### src/rtl/clk_mon_pkg.sv
// Shared types and helpers for the clock frequency monitor.
// Latency: n/a (types and constant functions only).
// Backpressure: n/a.
package clk_mon_pkg;

    // Lock state machine encoding
    typedef enum logic [1:0] {
        ST_IDLE   = 2'd0,
        ST_ACQ    = 2'd1,
        ST_LOCKED = 2'd2
    } mon_state_t;

    // Lower acceptance bound; clamps at zero when the tolerance exceeds the target
    function automatic int tol_lo(input int exp_cnt, input int tol);
        return (exp_cnt > tol) ? (exp_cnt - tol) : 0;
    endfunction

    // Upper acceptance bound, clamped to the largest value a cnt_w-bit counter holds
    function automatic int tol_hi(input int exp_cnt, input int tol, input int cnt_w);
        int max_v;
        max_v = (1 << cnt_w) - 1;
        return ((exp_cnt + tol) > max_v) ? max_v : (exp_cnt + tol);
    endfunction

endpackage

### src/rtl/clk_edge_sync.sv
// Brings the clock under test into the clk_100m domain and flags its rising edges.
// Latency: a clk_in rising edge shows up as a one-cycle rise pulse ~3 clk_100m cycles later.
// Backpressure: none; free-running sampler.
module clk_edge_sync (
    input  logic clk_100m,
    input  logic rst,
    input  logic i_clk_in,
    output logic o_rise
);

    logic r_s1;
    logic r_s2;
    logic r_s3;

    // Two metastability flops followed by one delay flop for edge detection
    always_ff @(posedge clk_100m or posedge rst) begin
        if (rst) begin
            r_s1 <= 1'b0;
            r_s2 <= 1'b0;
            r_s3 <= 1'b0;
        end else begin
            r_s1 <= i_clk_in;
            r_s2 <= r_s1;
            r_s3 <= r_s2;
        end
    end

    assign o_rise = r_s2 & ~r_s3;

endmodule

### src/rtl/clk_freq_monitor.sv
// Counts clk_in rising edges per gate window, judges them against a tolerance band and tracks lock.
// Latency: freq_vld pulses 1 cycle after the last gate cycle; locked/lost_pulse/err_cnt 1 cycle after freq_vld.
// Backpressure: none; en=0 drops the partial window. Optional period measurement: CLK_MON_PERIOD_EN.
module clk_freq_monitor
    import clk_mon_pkg::*;
#(
    parameter int GATE_CYCLES = 1000,
    parameter int EXP_CNT     = 250,
    parameter int TOL         = 2,
    parameter int LOCK_WINS   = 4,
    parameter int CNT_W       = 16
) (
    input  logic             clk_100m,
    input  logic             rst,
    input  logic             en,
    input  logic             clk_in,
    output logic [CNT_W-1:0] freq_cnt,
    output logic             freq_vld,
    output logic [7:0]       period_cyc,
    output logic             locked,
    output logic             lost_pulse,
    output logic [7:0]       err_cnt
);

    localparam int               GW        = (GATE_CYCLES > 1) ? $clog2(GATE_CYCLES) : 1;
    localparam logic [GW-1:0]    GATE_LAST = GW'(GATE_CYCLES - 1);
    localparam logic [CNT_W-1:0] CNT_MAX   = '1;
    localparam logic [CNT_W-1:0] WIN_LO    = CNT_W'(tol_lo(EXP_CNT, TOL));
    localparam logic [CNT_W-1:0] WIN_HI    = CNT_W'(tol_hi(EXP_CNT, TOL, CNT_W));
    localparam logic [7:0]       LOCK_N    = 8'(LOCK_WINS);

    logic [GW-1:0]    r_gate_cnt;
    logic [CNT_W-1:0] r_edge_cnt;
    logic [CNT_W-1:0] r_freq_cnt;
    logic             r_freq_vld;
    mon_state_t       r_state;
    logic [7:0]       r_good_cnt;
    logic             r_lost;
    logic [7:0]       r_err_cnt;

    logic             w_rise;
    logic             w_eow;
    logic [CNT_W:0]   w_sum;
    logic             w_good;

    clk_edge_sync u_sync (
        .clk_100m (clk_100m),
        .rst      (rst),
        .i_clk_in (clk_in),
        .o_rise   (w_rise)
    );

    // en is folded in so a window closing as en falls never reports
    assign w_eow  = en && (r_gate_cnt == GATE_LAST);
    // An edge landing in the closing cycle still belongs to this window
    assign w_sum  = {1'b0, r_edge_cnt} + {{CNT_W{1'b0}}, w_rise};
    assign w_good = (r_freq_cnt >= WIN_LO) && (r_freq_cnt <= WIN_HI);

    // Gate window counter: 0..GATE_CYCLES-1, restarts from 0 whenever en drops
    always_ff @(posedge clk_100m or posedge rst) begin
        if (rst) begin
            r_gate_cnt <= '0;
        end else if (!en || (r_gate_cnt == GATE_LAST)) begin
            r_gate_cnt <= '0;
        end else begin
            r_gate_cnt <= r_gate_cnt + 1'b1;
        end
    end

    // Edge counter, saturating, cleared at window close or when disabled
    always_ff @(posedge clk_100m or posedge rst) begin
        if (rst) begin
            r_edge_cnt <= '0;
        end else if (!en || w_eow) begin
            r_edge_cnt <= '0;
        end else if (w_rise && (r_edge_cnt != CNT_MAX)) begin
            r_edge_cnt <= r_edge_cnt + 1'b1;
        end
    end

    // Latch the completed window count and flag it for one cycle
    always_ff @(posedge clk_100m or posedge rst) begin
        if (rst) begin
            r_freq_cnt <= '0;
            r_freq_vld <= 1'b0;
        end else begin
            r_freq_vld <= w_eow;
            if (w_eow) begin
                r_freq_cnt <= w_sum[CNT_W] ? CNT_MAX : w_sum[CNT_W-1:0];
            end
        end
    end

    // Lock state machine: judges each window in its freq_vld cycle
    always_ff @(posedge clk_100m or posedge rst) begin
        if (rst) begin
            r_state    <= ST_IDLE;
            r_good_cnt <= '0;
            r_lost     <= 1'b0;
            r_err_cnt  <= '0;
        end else begin
            r_lost <= 1'b0;
            if (!en) begin
                r_state    <= ST_IDLE;
                r_good_cnt <= '0;
            end else begin
                case (r_state)
                    ST_IDLE: begin
                        r_state    <= ST_ACQ;
                        r_good_cnt <= '0;
                    end
                    ST_ACQ: begin
                        if (r_freq_vld) begin
                            if (w_good) begin
                                r_good_cnt <= r_good_cnt + 8'd1;
                                if ((r_good_cnt + 8'd1) >= LOCK_N) begin
                                    r_state <= ST_LOCKED;
                                end
                            end else begin
                                r_good_cnt <= '0;
                                if (r_err_cnt != 8'hFF) begin
                                    r_err_cnt <= r_err_cnt + 8'd1;
                                end
                            end
                        end
                    end
                    ST_LOCKED: begin
                        if (r_freq_vld && !w_good) begin
                            r_state    <= ST_ACQ;
                            r_lost     <= 1'b1;
                            r_good_cnt <= '0;
                            if (r_err_cnt != 8'hFF) begin
                                r_err_cnt <= r_err_cnt + 8'd1;
                            end
                        end
                    end
                    default: begin
                        r_state    <= ST_IDLE;
                        r_good_cnt <= '0;
                    end
                endcase
            end
        end
    end

`ifdef CLK_MON_PERIOD_EN
    logic [7:0] r_per_cnt;
    logic [7:0] r_period;

    // Cycles between successive rises; the first sample after (re)enable is partial
    always_ff @(posedge clk_100m or posedge rst) begin
        if (rst) begin
            r_per_cnt <= '0;
            r_period  <= '0;
        end else if (!en) begin
            r_per_cnt <= '0;
        end else if (w_rise) begin
            r_period  <= (r_per_cnt == 8'hFF) ? 8'hFF : (r_per_cnt + 8'd1);
            r_per_cnt <= '0;
        end else if (r_per_cnt != 8'hFF) begin
            r_per_cnt <= r_per_cnt + 8'd1;
        end
    end

    assign period_cyc = r_period;
`else
    assign period_cyc = 8'd0;
`endif

    assign freq_cnt   = r_freq_cnt;
    assign freq_vld   = r_freq_vld;
    assign locked     = (r_state == ST_LOCKED);
    assign lost_pulse = r_lost;
    assign err_cnt    = r_err_cnt;

endmodule

### config.mk
export PLATFORM = ihp-sg13g2
export DESIGN_NAME = clk_freq_monitor
export DESIGN_NICKNAME = d
export VERILOG_FILES = /design/src/rtl/clk_mon_pkg.sv /design/src/rtl/clk_edge_sync.sv /design/src/rtl/clk_freq_monitor.sv
export SDC_FILE = /design/constraint.sdc
export NUM_CORES = 1
export LEC_CHECK = 0
export BUFFER_PORTS_ARGS = -buffer_cell sg13g2_buf_4
export CAP_MARGIN = 25
export CELL_PAD_IN_SITES_DETAIL_PLACEMENT = 0
export CELL_PAD_IN_SITES_GLOBAL_PLACEMENT = 1
export CORE_MARGIN = 20
export CORE_UTILIZATION = 50
export DETAILED_ROUTE_END_ITERATION = 7
export GPL_ROUTABILITY_DRIVEN = 0
export GPL_TIMING_DRIVEN = 0
export HOLD_SLACK_MARGIN = 0.06
export MAX_ROUTING_LAYER = Metal4
export PLACE_DENSITY_LB_ADDON = 0.1
export SETUP_SLACK_MARGIN = 0.3
export SYNTH_ARGS = -nofsm -noshare
export SYNTH_HDL_FRONTEND = slang
export SYNTH_HIERARCHICAL = 1
export SYNTH_SLANG_ARGS = --single-unit
### constraint.sdc
create_clock -name clk_100m -period 2.9 [get_ports clk_100m]
set_input_delay 0 -clock clk_100m [delete_from_list [all_inputs] [get_ports clk_100m]]
set_output_delay 0 -clock clk_100m [all_outputs]
set_load 0.03 [all_outputs]
== Word level (Yosys, flattened, before mapping) ==
Index checks and enable logic that the tools add are counted.
Word-level totals
  register bits: 65
  bits of input ports: 4
  output and inout bits: 35
  word-level logic and storage cells: 70
Cells by class
  $add $sub $neg: 5
  $lt $le $gt $ge: 3
  equality and inequality tests: 12
  mux-type cells: 23
  bitwise gates (word level): 2
  reductions and logical operators: 14
Operators with widths (count)
  $mux 8: 8
  $mux 16: 3
  $pmux 8 s2: 2
  $add 16x1->17: 1
  $add 16x1->16 const B: 1
  $add 8x1->8 const B: 2
  $ge 16x8->1 const B: 1
  $le 16x8->1 const B: 1
  $ne 16x16->1 const B: 1
  $add 10x1->10 const B: 1
  $eq 10x10->1 const B: 1
  $mux 10: 1
  $mux 2: 5
  $ne 3x3->1 const B: 3
  $ge 8x3->1 const B: 1
  $ne 8x8->1 const B: 1
  $pmux 2 s3: 1
  $reduce_and 5->1: 1
  $logic_and 1x1->1: 4
  $ne 2x2->1 const B: 2
  $reduce_and 4->1: 1
  $reduce_bool 2->1: 2
  $mux 1: 3
  $ne 3x2->1 const B: 1
  9 further kinds: 11

== Logic depth before layout (Yosys ltp) ==
Gate-level depths: netlist of run 1.
  depth in word-level cells: 7
  mapped depth: 7
  gate-level depth less buffers: 6

== By module ==
The synthesis of run 1 kept the hierarchy.
By module, submodules not included
  clk_freq_monitor: times used 1, cells an instance 310, area each 5526.6 um^2, seq. area each 3037.3 um^2
  clk_edge_sync: times used 1, cells an instance 5, area each 165.1 um^2, seq. area each 147.0 um^2

== Worst setup path before layout of run 1 ==
OpenSTA, ideal clock, no wires.
  path type: register -> register
  start point: register u_sync.r_s2
  end point: register r_freq_cnt[10], in the netlist freq_cnt[10]
  library setup time: 0.123 ns
  arrival time: 1.130 ns
  required time: 2.777 ns
  setup slack: 1.647 ns
  stages on the path, launching flop included: 7
  path buffers: 0
  clock period less this slack: 1.253 ns
  path through: dfrbpq_1 nor2b_2 nand3_1 nor4_1 and2_1 mux2_1 mux2_1
On the way
  word-level cells in the longest chain between the ends: 3
RTL lines
  start, declared: RTL line clk_edge_sync.sv:12  | logic r_s2;
  start signal, assigned: RTL line clk_edge_sync.sv:23  | r_s2 <= r_s1;
  $and 1x1->1: RTL line clk_edge_sync.sv:28  | assign o_rise = r_s2 & ~r_s3;
  named net w_rise: RTL line clk_freq_monitor.sv:41  | logic w_rise;
  $add 16x1->17: RTL line clk_freq_monitor.sv:56  | assign w_sum = {1'b0, r_edge_cnt} + {{CNT_W{1'b0}}, w_rise};
  $mux 16: RTL line clk_freq_monitor.sv:89  | r_freq_cnt <= w_sum[CNT_W] ? CNT_MAX : w_sum[CNT_W-1:0];
  end signal, assigned: RTL line clk_freq_monitor.sv:89
  end, declared: RTL line clk_freq_monitor.sv:34  | logic [CNT_W-1:0] r_freq_cnt;
The timed path passes the listed nets, and every way through them passes these cells.
A chain may end at the register's enable or synchronous reset.

== Worst setup path after layout of run 1 ==
  start point: register r_gate_cnt[0]
  end point: register r_freq_cnt[5], in the netlist freq_cnt[5]
On the way
  word-level cells in the longest chain between the ends: 2
RTL lines
  start, declared: RTL line clk_freq_monitor.sv:32  | logic [GW-1:0] r_gate_cnt;
  start signal, assigned: RTL line clk_freq_monitor.sv:66  | r_gate_cnt <= r_gate_cnt + 1'b1;
  $eq 10x10->1: RTL line clk_freq_monitor.sv:54  | assign w_eow = en && (r_gate_cnt == GATE_LAST);
  $logic_and 1x1->1: RTL line clk_freq_monitor.sv:54
No other way between the ends.

==> flow_summary.toml, run 1 <==
[run_status]
status = "finished with violations"
violations = "max-fanout violations"

[global_route]
grt_pass1_wl_mm = 16.7
grtUsageTotal_pct = 9.83
antenna_found_initial = 0
grt_pass1_vias = 2598
grt_remaining_overflow = 0
grt_max_degree = 17

[floorplan]
num_tap_cells = 0
die_area_sq_um = 21500
die_h_um = 147
core-area_sq_um = 10800
ios = 39
num_rows = 27
start_util_pct = 52.6
die_w_um = 147

[drt]
wire_per_inst_um = 25.3
drcViolationCount = 0
metal4RoutedLength_um = 105
wl_metal3_mm = 4.78
drtIter0Drc = 97
wl_metal2_mm = 5.37
via_count = 2437
dr.pass1.iters = 4
routed_wl_mm = 10.3
ant_nets = 0
via_per_inst = 6.02

[sta]
max_slew_margin_pct = 84.7
hold_violations = 0
layout_min_cycle_time_ns = 1.53
clock_skew_ns = 0.00389
worst_pin_slew_ns = 0.385
fin_crit_sh_pct = 52.7
setup_tns_ns = 0
drv_slew = 0
drv_fanout = 1
maxClockFrequency_mhz = 655
setup_viol = 0
rsz0062_at_grt = "no"

[logic_synthesis]
avgSynthCellArea_sq_um = 18.1
yosys.area.top_type = "dfrbpq_1"
syn-cell-area_sq_um = 5690
yosysUniqueCellTypes = 31
ys_dominant_reg_cell = "dfrbpq_1"
synth_top_area_share_pct = 55.9
yosys_warnings = 4
synth_cells = 315
synth_area_leaders = "dfrbpq_1, nor2_1, mux2_1, nand2_1, o21ai_1"
synth-seq-cells = 65
synthTopCellsByCount = "dfrbpq_1, nor2_1, nand2_1, o21ai_1, nand3_1"
ys_seq_area_share_pct = 55.9
yosysMostFrequentCell = "dfrbpq_1"

[critical_path]
reg2reg_setup_slack_ns = 1.37
reg2reg_depth = 9
crit_fanout = 8
worst-path-stages = 9
arrival_ns = 1.73
worstSetupStartpoint = "r_gate_cnt[0]"
rr_startpoint = "r_gate_cnt[0]"
crit_type = "flop to flop"
crit_path_start_kind = "flop"
crit_path_end_kind = "flop"
path_buf_inv = 6
crit_top_cell = "buf_1"
cp.required_ns = 3.10
crit_family = "buffers and inverters"
critPathCapture = "freq_cnt[5]"
cp_slowest_stage_delay_ns = 0.21
slowest_stage = "dfrbpq_1"
cp_cell_sequence = "and3_1 -> buf_1 -> buf_1 -> nand4_1 -> buf_2 -> buf_1 -> buf_2 -> buf_1 -> o21ai_1"
r2r_end = "freq_cnt[5]"

[clock_tree]
clock_path_buffers = 2
clk-insertion-delay-late_ns = 0.34
numCtsBuffers = 17
ctsRootBufferMaster = "buf_4"
tritoncts = "built"
cts_num_sinks = 65
clk_pin_slew_worst_paths_ns = 0.03
cts_resized = 0
htreeDepth = 4

[pwr]
ir_drop_uv = 2270
swShare_pct = 15.5
p_int_uw = 1660
pwr-share-seq_pct = 62.0
p_comb_share_pct = 2.4
power.density_nw_per_um2 = 288
p_leak_uw = 0.289
p_total_uw = 1970
switchingPower_uw = 306
power.share.clock_pct = 35.6

[layout]
antenna_cells = 0
fin_nets = 396
fillers = 551
area_delta_synth_final_pct = 20.0
drive_above_1_share_pct = 13.8
fin_util_pct = 63.1

[placement]
port_buffers = 30
dp_hpwl_mm = 7.72

[flow_run]
maxCapViolations = 0

[worst_hold_path]
hold_class = "primary input to flop"
layout make-up:
class / instances / area (sq um) / area share (%)
inverters: 14 / 76.2 / 1.12
clock inverters: 15 / 81.6 / 1.20
flip-flops and latches: 65 / 3180 / 46.6
multi-input cells: 220 / 2310 / 33.8
tie cells: 8 / 58.1 / 0.850
plain buffers: 15 / 114 / 1.67
clock buffers: 17 / 392 / 5.74
repair buffers: 51 / 615 / 9.00
state kept, by name, summed over array words and instances, names as in the netlist:
signal / flops
freq_cnt: 16
r_edge_cnt: 16
r_gate_cnt: 10
err_cnt: 8
r_good_cnt: 8
r_state: 2
freq_vld: 1
lost_pulse: 1
u_sync/r_s1: 1
u_sync/r_s2: 1
u_sync/r_s3: 1
metrics by stage:
stage	instances	hold WS [ns]	setup WS, ns	area [sq um]
6_report	405	0.147	1.37	6830
5_1_grt	405	0.117	1.21	6830
4_1_cts	405	0.116	1.37	6830
3_5_place_dp	370	0.0926	1.39	6310
3_3_place_gp	352	0.0920	1.13	6180
2_1_floorplan	322	0.0322	1.60	5740
how the worst min path moves through the flow:
stage | startpoint | end | slack (ns) | depth (start not counted)
finish | clk_in | u_sync/r_s1 | 0.15 | 2
detailed placement | clk_in | u_sync/r_s1 | 0.09 | 1
global route | clk_in | u_sync/r_s1 | 0.12 | 2
floorplan | clk_in | u_sync/r_s1 | 0.03 | 0
global placement | clk_in | u_sync/r_s1 | 0.09 | 1
CTS | clk_in | u_sync/r_s1 | 0.12 | 2
power by group through the flow:
stage	clock [uW]	sequential, uW	combinational, uW
after floorplan	0	1230	29.2
after global placement	0	1240	38.7
after detailed placement	0	1230	44.1
after CTS	713	1220	46.9
after global routing	757	1220	52.8
final	701	1220	46.9
kinds of logic after synthesis:
family	count (synthesis)	synth area share, %
other cells	1	0.128
simple gates	142	23.4
buf+inv	29	3.35
xor+xnor	21	5.36
flops	65	55.9
mux	13	4.18
compound gates	44	7.65
cells in the final DEF (no fill, tap or decap), types with 15 or more instances in the layout:
cell      instances
nand2_1          28
nand3_1          15
buf_4            31
buf_1            30
inv_1            29
nor2_1           30
dfrbpq_1         65
buf_8            16
o21ai_1          22
layer usage:
metal | track usage, % | vias to the layer above | part of all wire [%]
Metal4 | 0 | 0 | 1.0
Metal5 | - | - | 0
Metal2 | 17.4 | 1104 | 52
Metal1 | - | 1311 | -
Metal3 | 11.5 | 22 | 47
what timing repair did:
action | in CTS | in global routing
setup buffers | 0 | 0
endpoints found under the hold margin | 9 | 0
hold buffers | 3 | 0
No activity file was read; power rests on OpenSTA's default activity.
==> inputs of run 2 (changes only) <==
Settings changed: ABC_AREA from default to 1, CORE_UTILIZATION 50 to 46.
Clock period 2.9 ns to 1.5 ns, I/O delays scaled along.
==> flow_summary.toml, run 2 <==
[layout]
drive_above_1_share_pct = 32.4
fin_nets = 577
antenna_cells = 0
final_cell_mix = "buf_1, inv_1, dfrbpq_1"
final_cells = 586
final_area_sq_um = 8380
fillers = 590
area_delta_synth_final_pct = 43.2
final_common_cell = "buf_1"

[critical_path]
crit_family = "simple AND/OR/NAND/NOR gates"
worstSetupStartpoint = "r_edge_cnt[1]"
reg2reg_setup_slack_ns = 0.14
cp.required_ns = 1.70
crit_path_end_kind = "flop"
slowest_stage = "dfrbpq_2"
cp_cell_sequence = "nand2_2 -> nor2_2 -> buf_2 -> nand4_1 -> buf_1 -> inv_2 -> nand3_1 -> inv_2 -> nand3_1 -> nand2_2 -> nand2_2 -> a22oi_1"
cp_slowest_stage_delay_ns = 0.19
crit_path_start_kind = "flop"
crit_top_cell = "nand2_2"
critPathCapture = "freq_cnt[11]"
path_buf_inv = 4
reg2reg_depth = 12
r2r_end = "freq_cnt[11]"
rr_startpoint = "r_edge_cnt[1]"
crit_type = "flop to flop"
arrival_ns = 1.56
worst-path-stages = 12
crit_fanout = 3

[sta]
setup_viol = 0
worst_pin_slew_ns = 0.257
fin_crit_sh_pct = 90.8
maxClockFrequency_mhz = 734
clock_skew_ns = 0.00473
layout_min_cycle_time_ns = 1.36
setup_tns_ns = 0
drv_fanout = 1
fin_ws_ns = 0.138
hold_violations = 0
max_slew_margin_pct = 89.7
rsz0062_at_grt = "yes"
drv_slew = 0

[clock_tree]
clock_path_buffers = 2
clk-insertion-delay-late_ns = 0.33
clk_pin_slew_worst_paths_ns = 0.03
numCtsBuffers = 17
htreeDepth = 4
tritoncts = "built"
ctsRootBufferMaster = "buf_4"
cts_num_sinks = 65

[floorplan]
die_w_um = 153
core-area_sq_um = 12300
start_util_pct = 47.5
die_area_sq_um = 23300
die_h_um = 153
ios = 39
num_tap_cells = 0
num_rows = 29

[drt]
drtIter0Drc = 180
dr.pass1.iters = 4
routed_wl_mm = 12.7
via_per_inst = 5.43
wire_per_inst_um = 21.7
ant_nets = 0
drcViolationCount = 0
via_count = 3180

[pwr]
power.density_nw_per_um2 = 467
pwr-share-seq_pct = 60.0
ir_drop_uv = 7870
swShare_pct = 17.3
p_comb_share_pct = 5.1
p_leak_uw = 0.306
p_int_uw = 3230
p_total_uw = 3910
switchingPower_uw = 676
power.share.clock_pct = 34.9

[placement]
placed_cells = 441
place_area_sq_um = 6460
port_buffers = 30
place_ws_ns = -0.144
dp_hpwl_mm = 8.26

[flow_run]
maxCapViolations = 0

[logic_synthesis]
synth_area_leaders = "dfrbpq_1, nand2_1, inv_1, nor2_1, o21ai_1"
synth-seq-cells = 65
synthTopCellsByCount = "dfrbpq_1, nand2_1, inv_1, nor2_1, o21ai_1"
synth_cells = 388
ys_seq_area_share_pct = 54.4
yosysUniqueCellTypes = 24
yosys_warnings = 4
syn-cell-area_sq_um = 5850
yosys.area.top_type = "dfrbpq_1"
ys_dominant_reg_cell = "dfrbpq_1"
avgSynthCellArea_sq_um = 15.1
synth_top_area_share_pct = 54.4

[run_status]
violations = "max-fanout violations"
status = "finished with violations"

[worst_hold_path]
worstHoldStart = "clk_in"
hold_class = "primary input to flop"

[global_route]
grt_pass1_wl_mm = 19.7
grt_remaining_overflow = 0
grt_pass1_vias = 3156
grt_max_degree = 17
antenna_found_initial = 0
grtUsageTotal_pct = 10.3
## run 2: cell count changes in the layout (fill, tap and decap cells not counted), moves of 8 or more
cell / delta
mux2_1: -12
and4_1: -10
inv_1: +34
buf_2: +17
nor2_1: -11
inv_2: +14
dfrbpq_2: +15
a22oi_1: +12
dfrbpq_1: -15
nand2_2: +38
buf_1: +78
a21oi_2: +8
nor2_2: +22
## run 2: cell type report
cell class / count / area (sq um) / share of cell area, %
plain buffers: 13 / 112 / 1.34
multi-input cells: 244 / 2530 / 30.3
flip-flops and latches: 65 / 3210 / 38.3
repair buffers: 159 / 1590 / 19.0
inverters: 65 / 396 / 4.72
clock buffers: 17 / 392 / 4.68
clock inverters: 15 / 81.6 / 0.975
tie cells: 8 / 58.1 / 0.693
## run 2: worst min-delay path by stage
stage,endpoint,slack [ns],cells after the start
6_report,u_sync/r_s1,0.17,2
2_1_floorplan,u_sync/r_s1,0.03,0
3_3_place_gp,u_sync/r_s1,0.09,1
5_1_grt,u_sync/r_s1,0.15,2
3_5_place_dp,u_sync/r_s1,0.09,1
4_1_cts,u_sync/r_s1,0.12,2
## run 2: stage by stage
stage / hold WS, ns / utilization, %
after global placement: 0.0920 / 51.5
after detailed placement: 0.0921 / 52.5
after floorplan: 0.0322 / -
final: 0.168 / 68.0
after CTS: 0.123 / 63.4
after global routing: 0.154 / 68.0
## run 2: timing repair
item / 4_1_cts / 5_1_grt
setup buffers: 77 / 33
hold buffers: 3 / 0
endpoints found under the setup margin: 54 / 56
endpoints found under the hold margin: 19 / 0
gates resized for setup: 66 / 72
pin swaps: 31 / 47
## run 2: cell families (layout without fill, tap and decap cells)
kind of cell              Yosys count  count (layout)  share of synthesized area (%)
and+or+nand+nor                   168             168                           23.6
buffers and inverters              78             269                           7.85
DFF                                65              65                           54.4
AOI/OAI and AO/OA                  60              60                           10.0
xor gates and xnor gates           16              16                           3.97
other                               1               8                          0.124
## run 2: per-layer routing
layer,GRT usage [%],wire length (um),vias to the layer above
Metal5,-,0,-
Metal4,0.175,646,0
Metal3,10.6,5130,104
Metal2,19.9,6940,1389
Metal1,-,-,1687
## run 2: power groups by stage
stage / Clock [uW] / Sequential, uW / Combinational [uW]
2_1_floorplan: 0 / 2360 / 96.4
3_3_place_gp: 0 / 2360 / 139
3_5_place_dp: 0 / 2360 / 147
4_1_cts: 1390 / 2340 / 179
5_1_grt: 1470 / 2340 / 220
6_report: 1370 / 2340 / 199
==> inputs of run 3 (changes only) <==
Settings changed: SYNTH_HIERARCHICAL 1 to default.
==> flow_summary.toml, run 3 <==
[run_status]
status = "finished with violations"
violations = "max-fanout violations"

[sta]
rsz0062_at_grt = "yes"
max_slew_margin_pct = 90.2
fin_ws_ns = 0.0602
drv_slew = 0
fin_crit_sh_pct = 96.0
hold_ws_ns = 0.136
drv_fanout = 1
clock_skew_ns = 0.0111
setup_viol = 0
hold_violations = 0
maxClockFrequency_mhz = 695
worst_pin_slew_ns = 0.245
layout_min_cycle_time_ns = 1.44

[floorplan]
start_util_pct = 48.0
die_area_sq_um = 23700
num_tap_cells = 0
die_h_um = 154
die_w_um = 154
ios = 39
num_rows = 29
core-area_sq_um = 12500

[logic_synthesis]
yosysUniqueCellTypes = 28
ys_dominant_reg_cell = "dfrbpq_1"
yosysMostFrequentCell = "dfrbpq_1"
synth_top_area_share_pct = 53.2
synth-seq-cells = 65
synthTopCellsByCount = "dfrbpq_1, inv_1, nand2_1, nor2_1, nor3_1"
synth_cells = 400
ys_seq_area_share_pct = 53.2
avgSynthCellArea_sq_um = 15.0
yosys_warnings = 1
synth_area_leaders = "dfrbpq_1, nand2_1, nor2_1, inv_1, nor3_1"
syn-cell-area_sq_um = 5990
yosys.area.top_type = "dfrbpq_1"

[layout]
fin_nets = 602
final_cell_mix = "buf_1, inv_1, dfrbpq_1"
regArea_sq_um = 3230
final_common_cell = "buf_1"
area_delta_synth_final_pct = 45.2
final_cells = 611
antenna_cells = 0
multi_input_area_sq_um = 2680
final_area_sq_um = 8690
fillers = 590
fin_util_pct = 69.7
drive_above_1_share_pct = 35.8

[placement]
placed_cells = 452
dp_hpwl_mm = 8.47
port_buffers = 30
place_ws_ns = 0.000880
place_area_sq_um = 6590

[clock_tree]
numCtsBuffers = 17
ctsRootBufferMaster = "buf_4"
clk_pin_slew_worst_paths_ns = 0.03
htreeDepth = 4
clock_path_buffers = 2
tritoncts = "built"
clk-insertion-delay-late_ns = 0.34
cts_num_sinks = 65

[worst_hold_path]
hold_depth = 2
worstHoldStart = "clk_in"
holdPathEnd = "u_sync.r_s1"
hold_class = "primary input to flop"

[drt]
ant_nets = 0
dr.pass1.iters = 4
via_count = 3346
routed_wl_mm = 13.9
drcViolationCount = 0
wire_per_inst_um = 22.7
drtIter0Drc = 162
via_per_inst = 5.48

[pwr]
p_leak_uw = 0.300
p_comb_share_pct = 5.8
power.density_nw_per_um2 = 453
power.share.clock_pct = 34.8
swShare_pct = 17.6
p_int_uw = 3250
ir_drop_uv = 7440
switchingPower_uw = 692
pwr-share-seq_pct = 59.4

[critical_path]
crit_top_cell = "buf_1"
cp_slowest_stage_delay_ns = 0.19
reg2reg_setup_slack_ns = 0.06
reg2reg_depth = 17
crit_type = "flop to flop"
cp.required_ns = 1.71
arrival_ns = 1.65
cp_cell_sequence = "inv_2 -> nor2_2 -> nand2_2 -> buf_1 -> buf_1 -> buf_1 -> buf_1 -> buf_1 -> buf_1 -> buf_1 -> buf_2 -> buf_2 -> buf_1 -> buf_1 -> buf_1 -> o21ai_1 -> a21oi_1"
crit_family = "buffers and inverters"
crit_fanout = 2
r2r_end = "r_edge_cnt[0]"
rr_startpoint = "u_sync.r_s2"
path_buf_inv = 13
crit_path_start_kind = "flop"
crit_path_end_kind = "flop"
slowest_stage = "dfrbpq_2"

[global_route]
grt_max_degree = 17
grt_pass1_vias = 3190
antenna_found_initial = 0
grt_remaining_overflow = 0
grt_pass1_wl_mm = 19.9
grtUsageTotal_pct = 10.3

[flow_run]
maxCapViolations = 0
run 3: routing by layer:
| layer | track usage [%] | vias up | wire [um] | part of all wire [%] |
|---|---|---|---|---|
| Metal5 | - | - | 0 | 0 |
| Metal4 | 0.0968 | 0 | 593 | 4.3 |
| Metal1 | - | 1734 | - | - |
| Metal2 | 18.3 | 1511 | 7230 | 52 |
| Metal3 | 12.1 | 101 | 6070 | 44 |
run 3: kinds of logic after synthesis:
group	count (synthesis)	synth area share, %
AO/OA/AOI/OAI	55	8.93
XOR/XNOR	12	2.91
buffers and inverters	77	7.79
flip-flops	65	53.2
other	1	0.121
AND/OR/NAND/NOR	190	27.1
run 3: cell type report:
class / instances / share of cell area (%)
plain buffers: 12 / 1.46
tie cells: 8 / 0.668
repair buffers: 172 / 19.7
multi-input cells: 257 / 30.8
clock inverters: 15 / 0.939
flip-flops and latches: 65 / 37.1
inverters: 65 / 4.74
clock buffers: 17 / 4.51
run 3: timing repair:
| action | CTS | global route |
|---|---|---|
| endpoints found under the hold margin | 15 | 0 |
| setup endpoints to repair | 45 | 55 |
| setup buffers | 75 | 50 |
| hold buffers | 2 | 0 |
| pin swaps | 22 | 64 |
| resized for setup | 45 | 106 |
run 3: metrics by stage:
step	power [uW]	TNS [ns]
global placement	2490	0
global route	4060	-0.0601
finish	3940	0
detailed placement	2500	0
floorplan	2450	0
CTS	3900	0
run 3: worst max path at each step:
stage / slack, ns / from / cells past startpoint / to
CTS: 0.16 / u_sync.r_s2 / 15 / freq_cnt[9]
detailed placement: 0.0009 / r_gate_cnt[5] / 9 / freq_cnt[9]
global route: -0.04 / u_sync.r_s2 / 17 / r_edge_cnt[0]
floorplan: 0.31 / err_cnt[1] / 10 / err_cnt[4]
finish: 0.06 / u_sync.r_s2 / 17 / r_edge_cnt[0]
global placement: 0.08 / r_edge_cnt[4] / 12 / r_edge_cnt[10]
run 3: power by group through the flow:
stage               Sequential (uW)  Clock (uW)  Combinational, uW
finish                         2340        1370                229
global route                   2340        1470                251
CTS                            2340        1390                176
detailed placement             2360           0                143
global placement               2360           0                133
floorplan                      2360           0               93.1
